File: src/rtl/fp16_dot_sequencer.sv
// FP16 dot-product sequencer: drives external combinational multiplier/adder units, owns acc/count/FSM.
// Optional FP16_ZERO_SKIP_EN: pairs with a +/-0 operand bypass the multiply/accumulate steps.
module fp16_dot_sequencer #(
  parameter int LEN_W = 8
) (
  input  logic             clk,
  input  logic             rst,
  input  logic             start,
  input  logic [LEN_W-1:0] len,
  input  logic             in_valid,
  output logic             in_ready,
  input  logic [15:0]      in_a,
  input  logic [15:0]      in_b,
  output logic [15:0]      mul_a,
  output logic [15:0]      mul_b,
  input  logic [15:0]      mul_p,
  output logic [15:0]      add_a,
  output logic [15:0]      add_b,
  input  logic [15:0]      add_sum,
  output logic             out_valid,
  input  logic             out_ready,
  output logic [15:0]      out_data,
  output logic             busy
);

  typedef enum logic [2:0] {
    IDLE = 3'd0,
    RUN  = 3'd1,
    MUL  = 3'd2,
    ACC  = 3'd3,
    DONE = 3'd4
  } state_t;

  localparam logic [LEN_W-1:0] ONE = LEN_W'(1);

  state_t           state, state_next;
  logic [15:0]      op_a, op_a_next;
  logic [15:0]      op_b, op_b_next;
  logic [15:0]      prod, prod_next;
  logic [15:0]      acc, acc_next;
  logic [LEN_W-1:0] count, count_next;
  logic             zero_pair;

`ifdef FP16_ZERO_SKIP_EN
  assign zero_pair = (in_a[14:0] == 15'h0000) || (in_b[14:0] == 15'h0000);
`else
  assign zero_pair = 1'b0;
`endif

  always_ff @(posedge clk or posedge rst) begin
    if (rst) begin
      state <= IDLE;
      op_a  <= 16'h0000;
      op_b  <= 16'h0000;
      prod  <= 16'h0000;
      acc   <= 16'h0000;
      count <= '0;
    end else begin
      state <= state_next;
      op_a  <= op_a_next;
      op_b  <= op_b_next;
      prod  <= prod_next;
      acc   <= acc_next;
      count <= count_next;
    end
  end

  always_comb begin
    state_next = state;
    op_a_next  = op_a;
    op_b_next  = op_b;
    prod_next  = prod;
    acc_next   = acc;
    count_next = count;
    case (state)
      IDLE: begin
        if (start) begin
          acc_next = 16'h0000;
          if (len != '0) begin
            count_next = len;
            state_next = RUN;
          end else begin
            state_next = DONE;
          end
        end
      end
      RUN: begin
        if (in_valid) begin
          op_a_next = in_a;
          op_b_next = in_b;
          if (zero_pair) begin
            // skipped pair still consumes one element of the vector
            count_next = count - ONE;
            state_next = (count == ONE) ? DONE : RUN;
          end else begin
            state_next = MUL;
          end
        end
      end
      MUL: begin
        prod_next  = mul_p;
        state_next = ACC;
      end
      ACC: begin
        acc_next   = add_sum;
        count_next = count - ONE;
        state_next = (count == ONE) ? DONE : RUN;
      end
      DONE: begin
        if (out_ready) begin
          state_next = IDLE;
        end
      end
      default: state_next = IDLE;
    endcase
  end

  assign in_ready  = (state == RUN);
  assign out_valid = (state == DONE);
  assign busy      = (state != IDLE);
  assign mul_a     = op_a;
  assign mul_b     = op_b;
  assign add_a     = acc;
  assign add_b     = prod;
  assign out_data  = acc;

endmodule

File: config.mk
export PLATFORM = ihp-sg13g2
export DESIGN_NAME = fp16_dot_sequencer
export DESIGN_NICKNAME = d
export VERILOG_FILES = /design/src/rtl/fp16_dot_sequencer.sv
export SDC_FILE = /design/constraint.sdc
export NUM_CORES = 1
export LEC_CHECK = 0
export BUFFER_PORTS_ARGS = -buffer_cell sg13g2_buf_2
export CAP_MARGIN = 20
export CORE_MARGIN = 22
export CORE_UTILIZATION = 40
export DETAILED_ROUTE_END_ITERATION = 10
export GPL_ROUTABILITY_DRIVEN = 0
export PLACE_DENSITY = 0.72
export RECOVER_POWER = 25
export SLEW_MARGIN = 20
export SYNTH_ARGS = -nofsm -noshare
export SYNTH_HDL_FRONTEND = slang
export SYNTH_SLANG_ARGS = --single-unit
File: constraint.sdc
create_clock -name clk -period 1.77 [get_ports clk]
set_clock_uncertainty 0.2 [all_clocks]
set_input_delay 0.0885 -clock clk [delete_from_list [all_inputs] [get_ports clk]]
set_output_delay 0.0885 -clock clk [all_outputs]
set_load 0.1 [all_outputs]
==> summary.md, run 1 <==
| Metric | Value |
|---|---|
| FP Rows | `32` |
| Failing checks | `fanout limit` |
| Antenna cell count | `0` |
| Crit-path slowest cell | `dlygate4sd3_1` |
| VDD IR max | `16.5 mV` |
| Reg2reg path depth | `5` |
| Register area share after synthesis | `60.7%` |
| Num tapcells | `0` |
| All-Layer GR Usage | `7.83%` |
| WP data required | `1.78 ns` |
| First-pass GRT wire length | `24.2 mm` |
| Initial antenna violation count | `0` |
| DRT Wirelength | `15.9 mm` |
| Layout cell share with drive strength beyond 1 | `31.9%` |
| Initial DRT Pass Iterations | `4` |
| DR vias/cell | `5.41` |
| Commonest cells in the synthesized netlist | `dfrbpq_1, mux2_1, inv_1, a22oi_1, buf_1` |
| Count of different cell masters after synthesis | `33` |
| H-tree lvl count | `4` |
| CP peak stage delay | `0.41 ns` |
| Hold Violations, Final | `0` |
| Post-DP HPWL | `11.4 mm` |
| Leak pwr | `441 nW` |
| Number of fill cells | `703` |
| Synth Flop Type | `dfrbpq_1` |
| Slew HR | `82.4%` |
| Total power | `0.0106 W` |
| Die height | `167 um` |
| Status | `complete, but fails checks` |
| Input/output buffers | `159` |
| CTS buffer count | `17` |
| # clock sinks | `75` |
| CP Class | `reg2reg` |
| CP max FO | `5` |
| Cell area after layout | `9240 um2` |
| WHS | `0.0545 ns` |
| Synth area leader | `dfrbpq_1` |
| Area delta synth->final | `52.5%` |
| Max-fanout violation count | `1` |
| Area post-placement | `7370 um2` |
| Synth Register Bits | `75` |
| Avg WL per Cell | `28.9 um` |
| CP cell instances | `nor4_1, and4_1, a21oi_1, a221oi_1, dlygate4sd3_1` |
| CP startpoint kind | `register` |
| Starting Density | `40.8%` |
| Longest Clk Path Bufs | `2` |
| Die area | `27900 um2` |
| Arrival time at the worst endpoint | `1.69 ns` |
| Synth warn | `1` |
| Critical path startpoint | `count[5]` |
| Nets | `626` |
| Share of the synthesized area in the top cell type | `60.7%` |
| Gate Count Post-Synth | `275` |
| R2R setup slack | `0.09 ns` |
| Setup TNS | `0 ns` |
| FF-to-FF Start | `count[5]` |
| DRC violations left | `0` |
| Mapped cell area | `6060 um2` |
| CP Capture Type | `register` |
| CTS tree | `done` |
| Root buf cell | `buf_4` |
| Clock latency on the worst-skew pair | `0.33 ns` |
| Post-DRT Antenna Nets | `0` |
| Iter 0 DRT Violations | `140` |
| Final period util | `95.0%` |
| Total of max-cap violations | `0` |
| Crit path to | `state[2]` |
| Vias | `2988` |
| Via count of the first global-routing pass | `3249` |
| Count leader, synth | `dfrbpq_1` |
| R2r endpoint | `state[2]` |
| Slew @ Worst Pin | `0.441 ns` |
| Pwr per Cell Area | `1150 nW/um2` |
| Final Util | `62.1%` |
| Gr ovfl total | `0` |
| Core box area | `14900 um2` |
| Max-slew violation count | `0` |
| Worst min-delay path class | `in2reg` |
| Largest net degree at the start of global routing | `17` |
| Fmax | `595 MHz` |
| Final setup viols | `0` |
| I/O pin total | `160` |
| Die Wd | `167 um` |
| RSZ-0062 raised after global routing | `no` |
| Syn Nets | `352` |
| Reg clk slew, reported paths | `0.04 ns` |
| Clock period minus worst slack | `1.68 ns` |
| Avg Cell Area, Syn | `22.0 um2` |
| Dominant cells by area after synthesis | `dfrbpq_1, mux2_1, a22oi_1, buf_8, buf_1` |
==> final cells by class <==
type | instances | area, um2 | share of cell area (%)
multi-input combinational | 145 | 1870 | 20.3
inverter | 25 | 142 | 1.53
clock buffer | 17 | 392 | 4.24
sequential | 75 | 3670 | 39.8
clock inverter | 5 | 27.2 | 0.295
timing repair buffer | 285 | 3130 | 33.9
==> what timing repair did <==
action / 4_1_cts / 5_1_grt
setup buffers: 0 / 8
hold endpoints to repair: 86 / 0
hold buffers: 86 / 0
setup endpoints to repair: 0 / 3
resized for setup: 0 / 0
==> logic make-up (layout without fill, tap and decap cells) <==
group           count (synthesis)  count (layout)  synth area share [%]
compound gates                 41              41                  7.26
buf+inv                        55             332                  8.42
flops                          75              75                  60.7
mux                            49              49                  14.7
simple gates                   55              55                  8.96
==> metal layers <==
metal   wire, um  global-route usage (%)  part of all wire, %
Metal4       138                  0.0647                 0.87
Metal2      8990                    20.3                   56
Metal3      6810                    12.0                   43
Metal5         0                       0                    0
==> worst max-delay path, delay by kind of cell (launching register included) <==
kind	cells	cell delay (ns)
DFF	1	0.21
and+or+nand+nor	2	0.51
buffers and inverters	1	0.41
AOI/OAI and AO/OA	2	0.23
==> worst min path at each step <==
stage,start,to,slack (ns),cells past startpoint
2_1_floorplan,start,state[2],0.003,2
5_1_grt,len[3],count[7],0.07,5
4_1_cts,len[3],count[7],0.04,5
3_5_place_dp,in_a[6],mul_a[6],0.08,2
3_3_place_gp,in_a[6],mul_a[6],0.08,2
6_report,len[3],count[7],0.05,5
==> cell usage in the layout, fill, tap and decap left out, types with 4 or more instances in the layout <==
| master | count |
|---|---|
| buf_1 | 48 |
| dfrbpq_1 | 75 |
| nand3_1 | 11 |
| a22oi_1 | 23 |
| o21ai_1 | 10 |
| nor2_1 | 5 |
| buf_8 | 16 |
| nand4_1 | 6 |
| mux2_1 | 48 |
| buf_2 | 150 |
| inv_1 | 29 |
| nand2_1 | 4 |
| nor3_1 | 4 |
| and2_1 | 5 |
| dlygate4sd3_1 | 86 |
==> flip-flops by register name, summed over array words and instances (netlist names) <==
register  cells
count         8
mul_b        16
add_b        16
state         3
mul_a        16
add_a        16
==> per-stage QoR <==
| stage | instances | worst slack [ns] |
|---|---|---|
| after floorplan | 275 | 0.214 |
| after global placement | 436 | 0.366 |
| after detailed placement | 436 | 0.295 |
| after CTS | 544 | 0.0348 |
| after global routing | 552 | 0.0224 |
| final | 552 | 0.0891 |
==> power breakdown <==
| group | internal (W) | switching [W] | total, W |
|---|---|---|---|
| logic | 0.00146 | 0.00416 | 0.00562 |
| clock network | 0.000689 | 0.000451 | 0.00114 |
| registers | 0.00347 | 0.000356 | 0.00382 |
| total | 0.00561 | 0.00497 | 0.0106 |
Power figures use the tool's default switching activity.
==> run 2: changes to the inputs <==
--- a/config.mk
+++ b/config.mk
@@ -9,9 +9,10 @@
 export CAP_MARGIN = 20
 export CORE_MARGIN = 22
 export CORE_UTILIZATION = 40
+export CTS_CLUSTER_DIAMETER = 30
 export DETAILED_ROUTE_END_ITERATION = 10
 export GPL_ROUTABILITY_DRIVEN = 0
-export PLACE_DENSITY = 0.72
+export PLACE_DENSITY = 0.73
 export RECOVER_POWER = 25
 export SLEW_MARGIN = 20
 export SYNTH_ARGS = -nofsm -noshare
==> summary.md, run 2 (synthesized netlist as in run 1, its figures left out) <==
| Metric | Value |
|---|---|
| CTS tree | `done (unchanged)` |
| Pwr per Cell Area | `1140 nW/um2 (was 1150 nW/um2)` |
| Total of max-cap violations | `0 (unchanged)` |
| Setup TNS | `0 ns (unchanged)` |
| Max-fanout violation count | `1 (unchanged)` |
| Final period util | `89.7% (was 95.0%)` |
| WP data required | `1.79 ns (was 1.78 ns)` |
| R2r endpoint | `count[0] (was state[2])` |
| CP max FO | `8 (was 5)` |
| All-Layer GR Usage | `7.89% (was 7.83%)` |
| Switching power total | `0.00496 W (was 0.00497 W)` |
| Slew @ Worst Pin | `0.446 ns (was 0.441 ns)` |
| DRC violations left | `0 (unchanged)` |
| Failing checks | `fanout limit (unchanged)` |
| DRT Wirelength | `16.0 mm (was 15.9 mm)` |
| Largest net degree at the start of global routing | `17 (unchanged)` |
| Hold path endpoint | `add_b[0] (was count[7])` |
| Number of fill cells | `745 (was 703)` |
| Hold Violations, Final | `0 (unchanged)` |
| Num tapcells | `0 (unchanged)` |
| WHS | `0.105 ns (was 0.0545 ns)` |
| Antenna cell count | `0 (unchanged)` |
| Core box area | `14900 um2 (unchanged)` |
| Longest Clk Path Bufs | `2 (unchanged)` |
| Status | `complete, but fails checks (unchanged)` |
| Initial DRT Pass Iterations | `4 (unchanged)` |
| Gr ovfl total | `0 (unchanged)` |
| Iter 0 DRT Violations | `140 (unchanged)` |
| Final Util | `61.5% (was 62.1%)` |
| Internal power | `0.00547 W (was 0.00561 W)` |
| Sw Share | `47.5% (was 47.0%)` |
| Clock latency on the worst-skew pair | `0.33 ns (about the same)` |
| Post-CTS resize count | `0 (unchanged)` |
| Input/output buffers | `159 (unchanged)` |
| Clock power frac | `10.9% (was 10.8%)` |
| Max-slew violation count | `0 (unchanged)` |
| Via count of the first global-routing pass | `3229 (was 3249)` |
| Hold Path Stages | `3 (was 5)` |
| Crit-path slowest cell | `dlygate4sd3_1 (unchanged)` |
| Die Wd | `167 um (unchanged)` |
| CP peak stage delay | `0.40 ns (was 0.41 ns)` |
| Nets | `618 (was 626)` |
| Clock period minus worst slack | `1.59 ns (was 1.68 ns)` |
| Final setup viols | `0 (unchanged)` |
| Hold path startpoint | `mul_p[0] (was len[3])` |
| CTS buffer count | `17 (unchanged)` |
| Layout cell share with drive strength beyond 1 | `30.1% (was 31.9%)` |
| Worst min-delay path class | `in2reg (unchanged)` |
| Non-filler instance count after layout | `544 (was 552)` |
| Starting Density | `40.8% (unchanged)` |
| Post-DP HPWL | `11.3 mm (was 11.4 mm)` |
| Commonest non-fill, non-tap cell in the layout | `buf_2 (unchanged)` |
| Initial antenna violation count | `0 (unchanged)` |
| Sequential Power Share | `36.7% (was 36.1%)` |
| Commonest non-fill, non-tap cells in the layout | `buf_2, dlygate4sd3_1, dfrbpq_1 (unchanged)` |
| Fmax | `630 MHz (was 595 MHz)` |
| Leak pwr | `438 nW (was 441 nW)` |
| Area delta synth->final | `50.8% (was 52.5%)` |
| DR vias/cell | `5.44 (was 5.41)` |
| Reg2reg path depth | `6 (was 5)` |
| Reg clk slew, reported paths | `0.03 ns (was 0.04 ns)` |
| RSZ-0062 raised after global routing | `no (unchanged)` |
| CP Class | `reg2reg (unchanged)` |
| R2R setup slack | `0.18 ns (was 0.09 ns)` |
| H-tree lvl count | `4 (unchanged)` |
| # clock sinks | `75 (unchanged)` |
| VDD IR max | `17.2 mV (was 16.5 mV)` |
| Total power | `0.0104 W (was 0.0106 W)` |
| Dpl cells | `438 (was 436)` |
| Root buf cell | `buf_4 (unchanged)` |
| Post-DRT Antenna Nets | `0 (unchanged)` |
| FP Rows | `32 (unchanged)` |
| Arrival time at the worst endpoint | `1.60 ns (was 1.69 ns)` |
| CP startpoint kind | `register (unchanged)` |
| Die height | `167 um (unchanged)` |
| I/O pin total | `160 (unchanged)` |
| CP Capture Type | `register (unchanged)` |
| Vias | `2957 (was 2988)` |
| Storage cell area | `3670 um2 (unchanged)` |
| Die area | `27900 um2 (unchanged)` |
| CP cell instances | `buf_1, nand3b_1, o21ai_1, nand4_1, dlygate4sd3_1, nand3_1 (was nor4_1, and4_1, a21oi_1, a221oi_1, dlygate4sd3_1)` |
| First-pass GRT wire length | `24.2 mm (about the same)` |
| Power share of the combinational group | `52.5% (was 53.1%)` |
| Slew HR | `82.2% (was 82.4%)` |
| Multi-input logic area | `1880 um2 (was 1870 um2)` |
| Avg WL per Cell | `29.4 um (was 28.9 um)` |
| FF-to-FF Start | `state[2] (was count[5])` |
==> run 2: layer usage <==
layer | routed length, um | GRT usage, % | share of wire, %
Metal4 | 362 | 0.259 | 2.3
Metal3 | 6720 | 11.8 | 42
Metal5 | 8 | 0 | 0.050
Metal2 | 8900 | 20.7 | 56
==> run 2: how the worst max path moves through the flow <==
stage,startpoint,endpoint,slack (ns),cells after the start
after floorplan,state[2],mul_a[0],0.21,7
after global placement,state[1],mul_b[14],0.35,5
after detailed placement,state[1],mul_a[5],0.31,5
after CTS,len[6],count[0],0.02,7
after global routing,state[1],mul_b[5],0.08,5
final,state[2],count[0],0.18,6
==> run 2: stage by stage <==
stage          setup slack [ns]  cell area, um2
3_3_place_gp              0.349            7410
3_5_place_dp              0.305            7410
2_1_floorplan             0.214            6060
5_1_grt                  0.0812            9140
4_1_cts                  0.0237            9170
6_report                  0.182            9140
==> run 2: timing repair <==
| action | CTS | global route |
|---|---|---|
| endpoints found under the setup margin | 0 | 1 |
| hold endpoints to repair | 78 | 0 |
| hold buffers | 82 | 0 |
| setup buffers | 0 | 2 |
==> run 2: power groups by stage <==
stage	Sequential (W)	Clock, W	Combinational [W]
floorplan	0.00624	0	0.00196
global placement	0.00381	0	0.00528
detailed placement	0.00383	0	0.00532
CTS	0.00382	0.00116	0.00551
global route	0.00390	0.00123	0.00569
finish	0.00382	0.00113	0.00547
==> run 2: cell type report <==
class,count,area share [%]
Multi-Input combinational cell,145,20.6
Sequential cell,75,40.2
Clock inverter,5,0.298
Timing Repair Buffer,277,33.1
Clock buffer,17,4.29
Inverter,25,1.55
==> run 2: worst max-delay path: cells and delay by family (launching register included) <==
kind	cells	cell delay [ns]
compound gates	1	0.17
buf+inv	2	0.53
flops	1	0.18
simple gates	3	0.38
==> run 3: changes to the inputs <==
--- a/config.mk
+++ b/config.mk
@@ -12,6 +12,7 @@
 export CTS_CLUSTER_DIAMETER = 30
 export DETAILED_ROUTE_END_ITERATION = 10
 export GPL_ROUTABILITY_DRIVEN = 0
+export GPL_TIMING_DRIVEN = 0
 export PLACE_DENSITY = 0.73
 export RECOVER_POWER = 25
 export SLEW_MARGIN = 20
==> summary.md, run 3 (synthesized netlist as in run 1, its figures left out) <==
| Metric | Value |
|---|---|
| VDD IR max | `26.1 mV (was 17.2 mV)` |
| CTS tree | `done (unchanged)` |
| DR vias/cell | `5.40 (was 5.44)` |
| Antenna cell count | `0 (unchanged)` |
| Avg WL per Cell | `29.6 um (was 29.4 um)` |
| Setup TNS | `0 ns (unchanged)` |
| Clock latency on the worst-skew pair | `0.33 ns (about the same)` |
| Total of max-cap violations | `0 (unchanged)` |
| All-Layer GR Usage | `8.31% (was 7.89%)` |
| First-pass GRT wire length | `25.6 mm (was 24.2 mm)` |
| CP max FO | `8 (unchanged)` |
| # clock sinks | `75 (unchanged)` |
| Slew @ Worst Pin | `0.351 ns (was 0.446 ns)` |
| RSZ-0062 raised after global routing | `no (unchanged)` |
| Final period util | `95.0% (was 89.7%)` |
| Number of fill cells | `706 (was 745)` |
| Fmax | `595 MHz (was 630 MHz)` |
| Multi-input logic area | `1880 um2 (unchanged)` |
| Critical path startpoint | `state[1] (was state[2])` |
| Area delta synth->final | `56.7% (was 50.8%)` |
| DRC violations left | `0 (unchanged)` |
| Commonest non-fill, non-tap cells in the layout | `buf_2, dlygate4sd3_1, dfrbpq_1 (unchanged)` |
| Iter 0 DRT Violations | `151 (was 140)` |
| Max-slew violation count | `0 (unchanged)` |
| Storage cell area | `3670 um2 (unchanged)` |
| Input/output buffers | `159 (unchanged)` |
| Die area | `27900 um2 (unchanged)` |
| Pwr per Cell Area | `1140 nW/um2 (about the same)` |
| I/O pin total | `160 (unchanged)` |
| CP Class | `reg2out (was reg2reg)` |
| Hold Violations, Final | `0 (unchanged)` |
| Num tapcells | `0 (unchanged)` |
| Reg clk slew, reported paths | `0.04 ns (was 0.03 ns)` |
| R2R setup slack | `0.12 ns (was 0.18 ns)` |
| H-tree lvl count | `4 (unchanged)` |
| Leak pwr | `429 nW (was 438 nW)` |
| Failing checks | `fanout limit (unchanged)` |
| FF-to-FF Start | `state[2] (unchanged)` |
| Largest net degree at the start of global routing | `17 (unchanged)` |
| Initial antenna violation count | `0 (unchanged)` |
| Starting Density | `40.8% (unchanged)` |
| WP data required | `1.48 ns (was 1.79 ns)` |
| Post-place setup slack | `-0.0558 ns (was 0.305 ns)` |
| Vias | `3062 (was 2957)` |
| Die Wd | `167 um (unchanged)` |
| Core box area | `14900 um2 (unchanged)` |
| Initial DRT Pass Iterations | `4 (unchanged)` |
| Reg2reg path depth | `8 (was 6)` |
| CP Capture Type | `primary output (was register)` |
| Status | `complete, but fails checks (unchanged)` |
| Nets | `641 (was 618)` |
| Final setup viols | `0 (unchanged)` |
| Max-fanout violation count | `1 (unchanged)` |
| CTS buffer count | `17 (unchanged)` |
| Longest Clk Path Bufs | `2 (unchanged)` |
| DRT Wirelength | `16.8 mm (was 16.0 mm)` |
| Layout cell share with drive strength beyond 1 | `35.6% (was 30.1%)` |
| R2r endpoint | `mul_a[6] (was count[0])` |
| Die height | `167 um (unchanged)` |
| Clock period minus worst slack | `1.68 ns (was 1.59 ns)` |
| CP startpoint kind | `register (unchanged)` |
| Post-DP HPWL | `11.6 mm (was 11.3 mm)` |
| PnR worst setup slack | `0.0884 ns (was 0.182 ns)` |
| Root buf cell | `buf_4 (unchanged)` |
| FP Rows | `32 (unchanged)` |
| Gr ovfl total | `0 (unchanged)` |
| Post-DRT Antenna Nets | `0 (unchanged)` |
| Via count of the first global-routing pass | `3356 (was 3229)` |
| Arrival time at the worst endpoint | `1.39 ns (was 1.60 ns)` |
| Commonest non-fill, non-tap cell in the layout | `buf_2 (unchanged)` |
| Worst min-delay path class | `in2async (was in2reg)` |
| Slew HR | `86.0% (was 82.2%)` |
==> run 3: area by class of cell <==
cell class | count | area share (%)
buffer | 30 | 3.88
clock buffer | 17 | 4.13
clock inverter | 5 | 0.287
inverter | 25 | 1.49
multi-input combinational | 145 | 19.8
sequential | 75 | 38.7
timing repair buffer | 270 | 31.7
==> run 3: metrics by stage <==
step | instance area (um2) | power, W | std cells | hold slack (ns) | util [%]
after floorplan | 6060 | 0.00820 | 275 | 0.00269 | -
after global placement | 7510 | 0.00925 | 434 | 0.0775 | 50.5
after detailed placement | 7690 | 0.00937 | 460 | 0.0778 | 51.8
after CTS | 9470 | 0.0108 | 563 | 0.00990 | 63.7
after global routing | 9490 | 0.0112 | 567 | 0.0813 | 63.9
final | 9490 | 0.0108 | 567 | 0.0464 | 63.9
==> run 3: how the worst max path moves through the flow <==
stage                     endpoint  slack, ns  depth (start not counted)
after floorplan           mul_a[0]       0.21                          7
after global placement    add_b[5]       0.30                          2
after detailed placement  count[4]      -0.06                         11
after CTS                     busy       0.01                          9
after global routing          busy      0.007                          9
final                         busy       0.09                          9
==> run 3: layer usage <==
layer | track usage (%) | vias to the layer above | routed length (um) | part of all wire [%]
Metal3 | 12.0 | 38 | 7010 | 42
Metal5 | 0 | - | 0 | 0
Metal4 | 0.113 | 0 | 185 | 1.1
Metal1 | - | 1606 | - | -
Metal2 | 22.4 | 1418 | 9580 | 57
==> run 3: timing repair <==
item | CTS | global route
pin swaps | 1 | 1
endpoints found under the setup margin | 3 | 3
hold buffers | 80 | 0
endpoints found under the hold margin | 75 | 0
setup buffers | 1 | 5
resized for setup | 9 | 3
==> run 3: report_power, final <==
| group | total, W | switching, W | internal [W] |
|---|---|---|---|
| logic | 0.00584 | 0.00424 | 0.00161 |
| clock network | 0.00114 | 0.000455 | 0.000689 |
| registers | 0.00382 | 0.000350 | 0.00347 |
==> run 3: worst max-delay path: stages, from the launching register on <==
cell	delay [ns]
dfrbpq_1	0.20
buf_16	0.09
buf_2	0.11
nor3_2	0.14
buf_8	0.12
inv_4	0.03
buf_4	0.09
buf_8	0.08
buf_4	0.09
buf_8	0.11
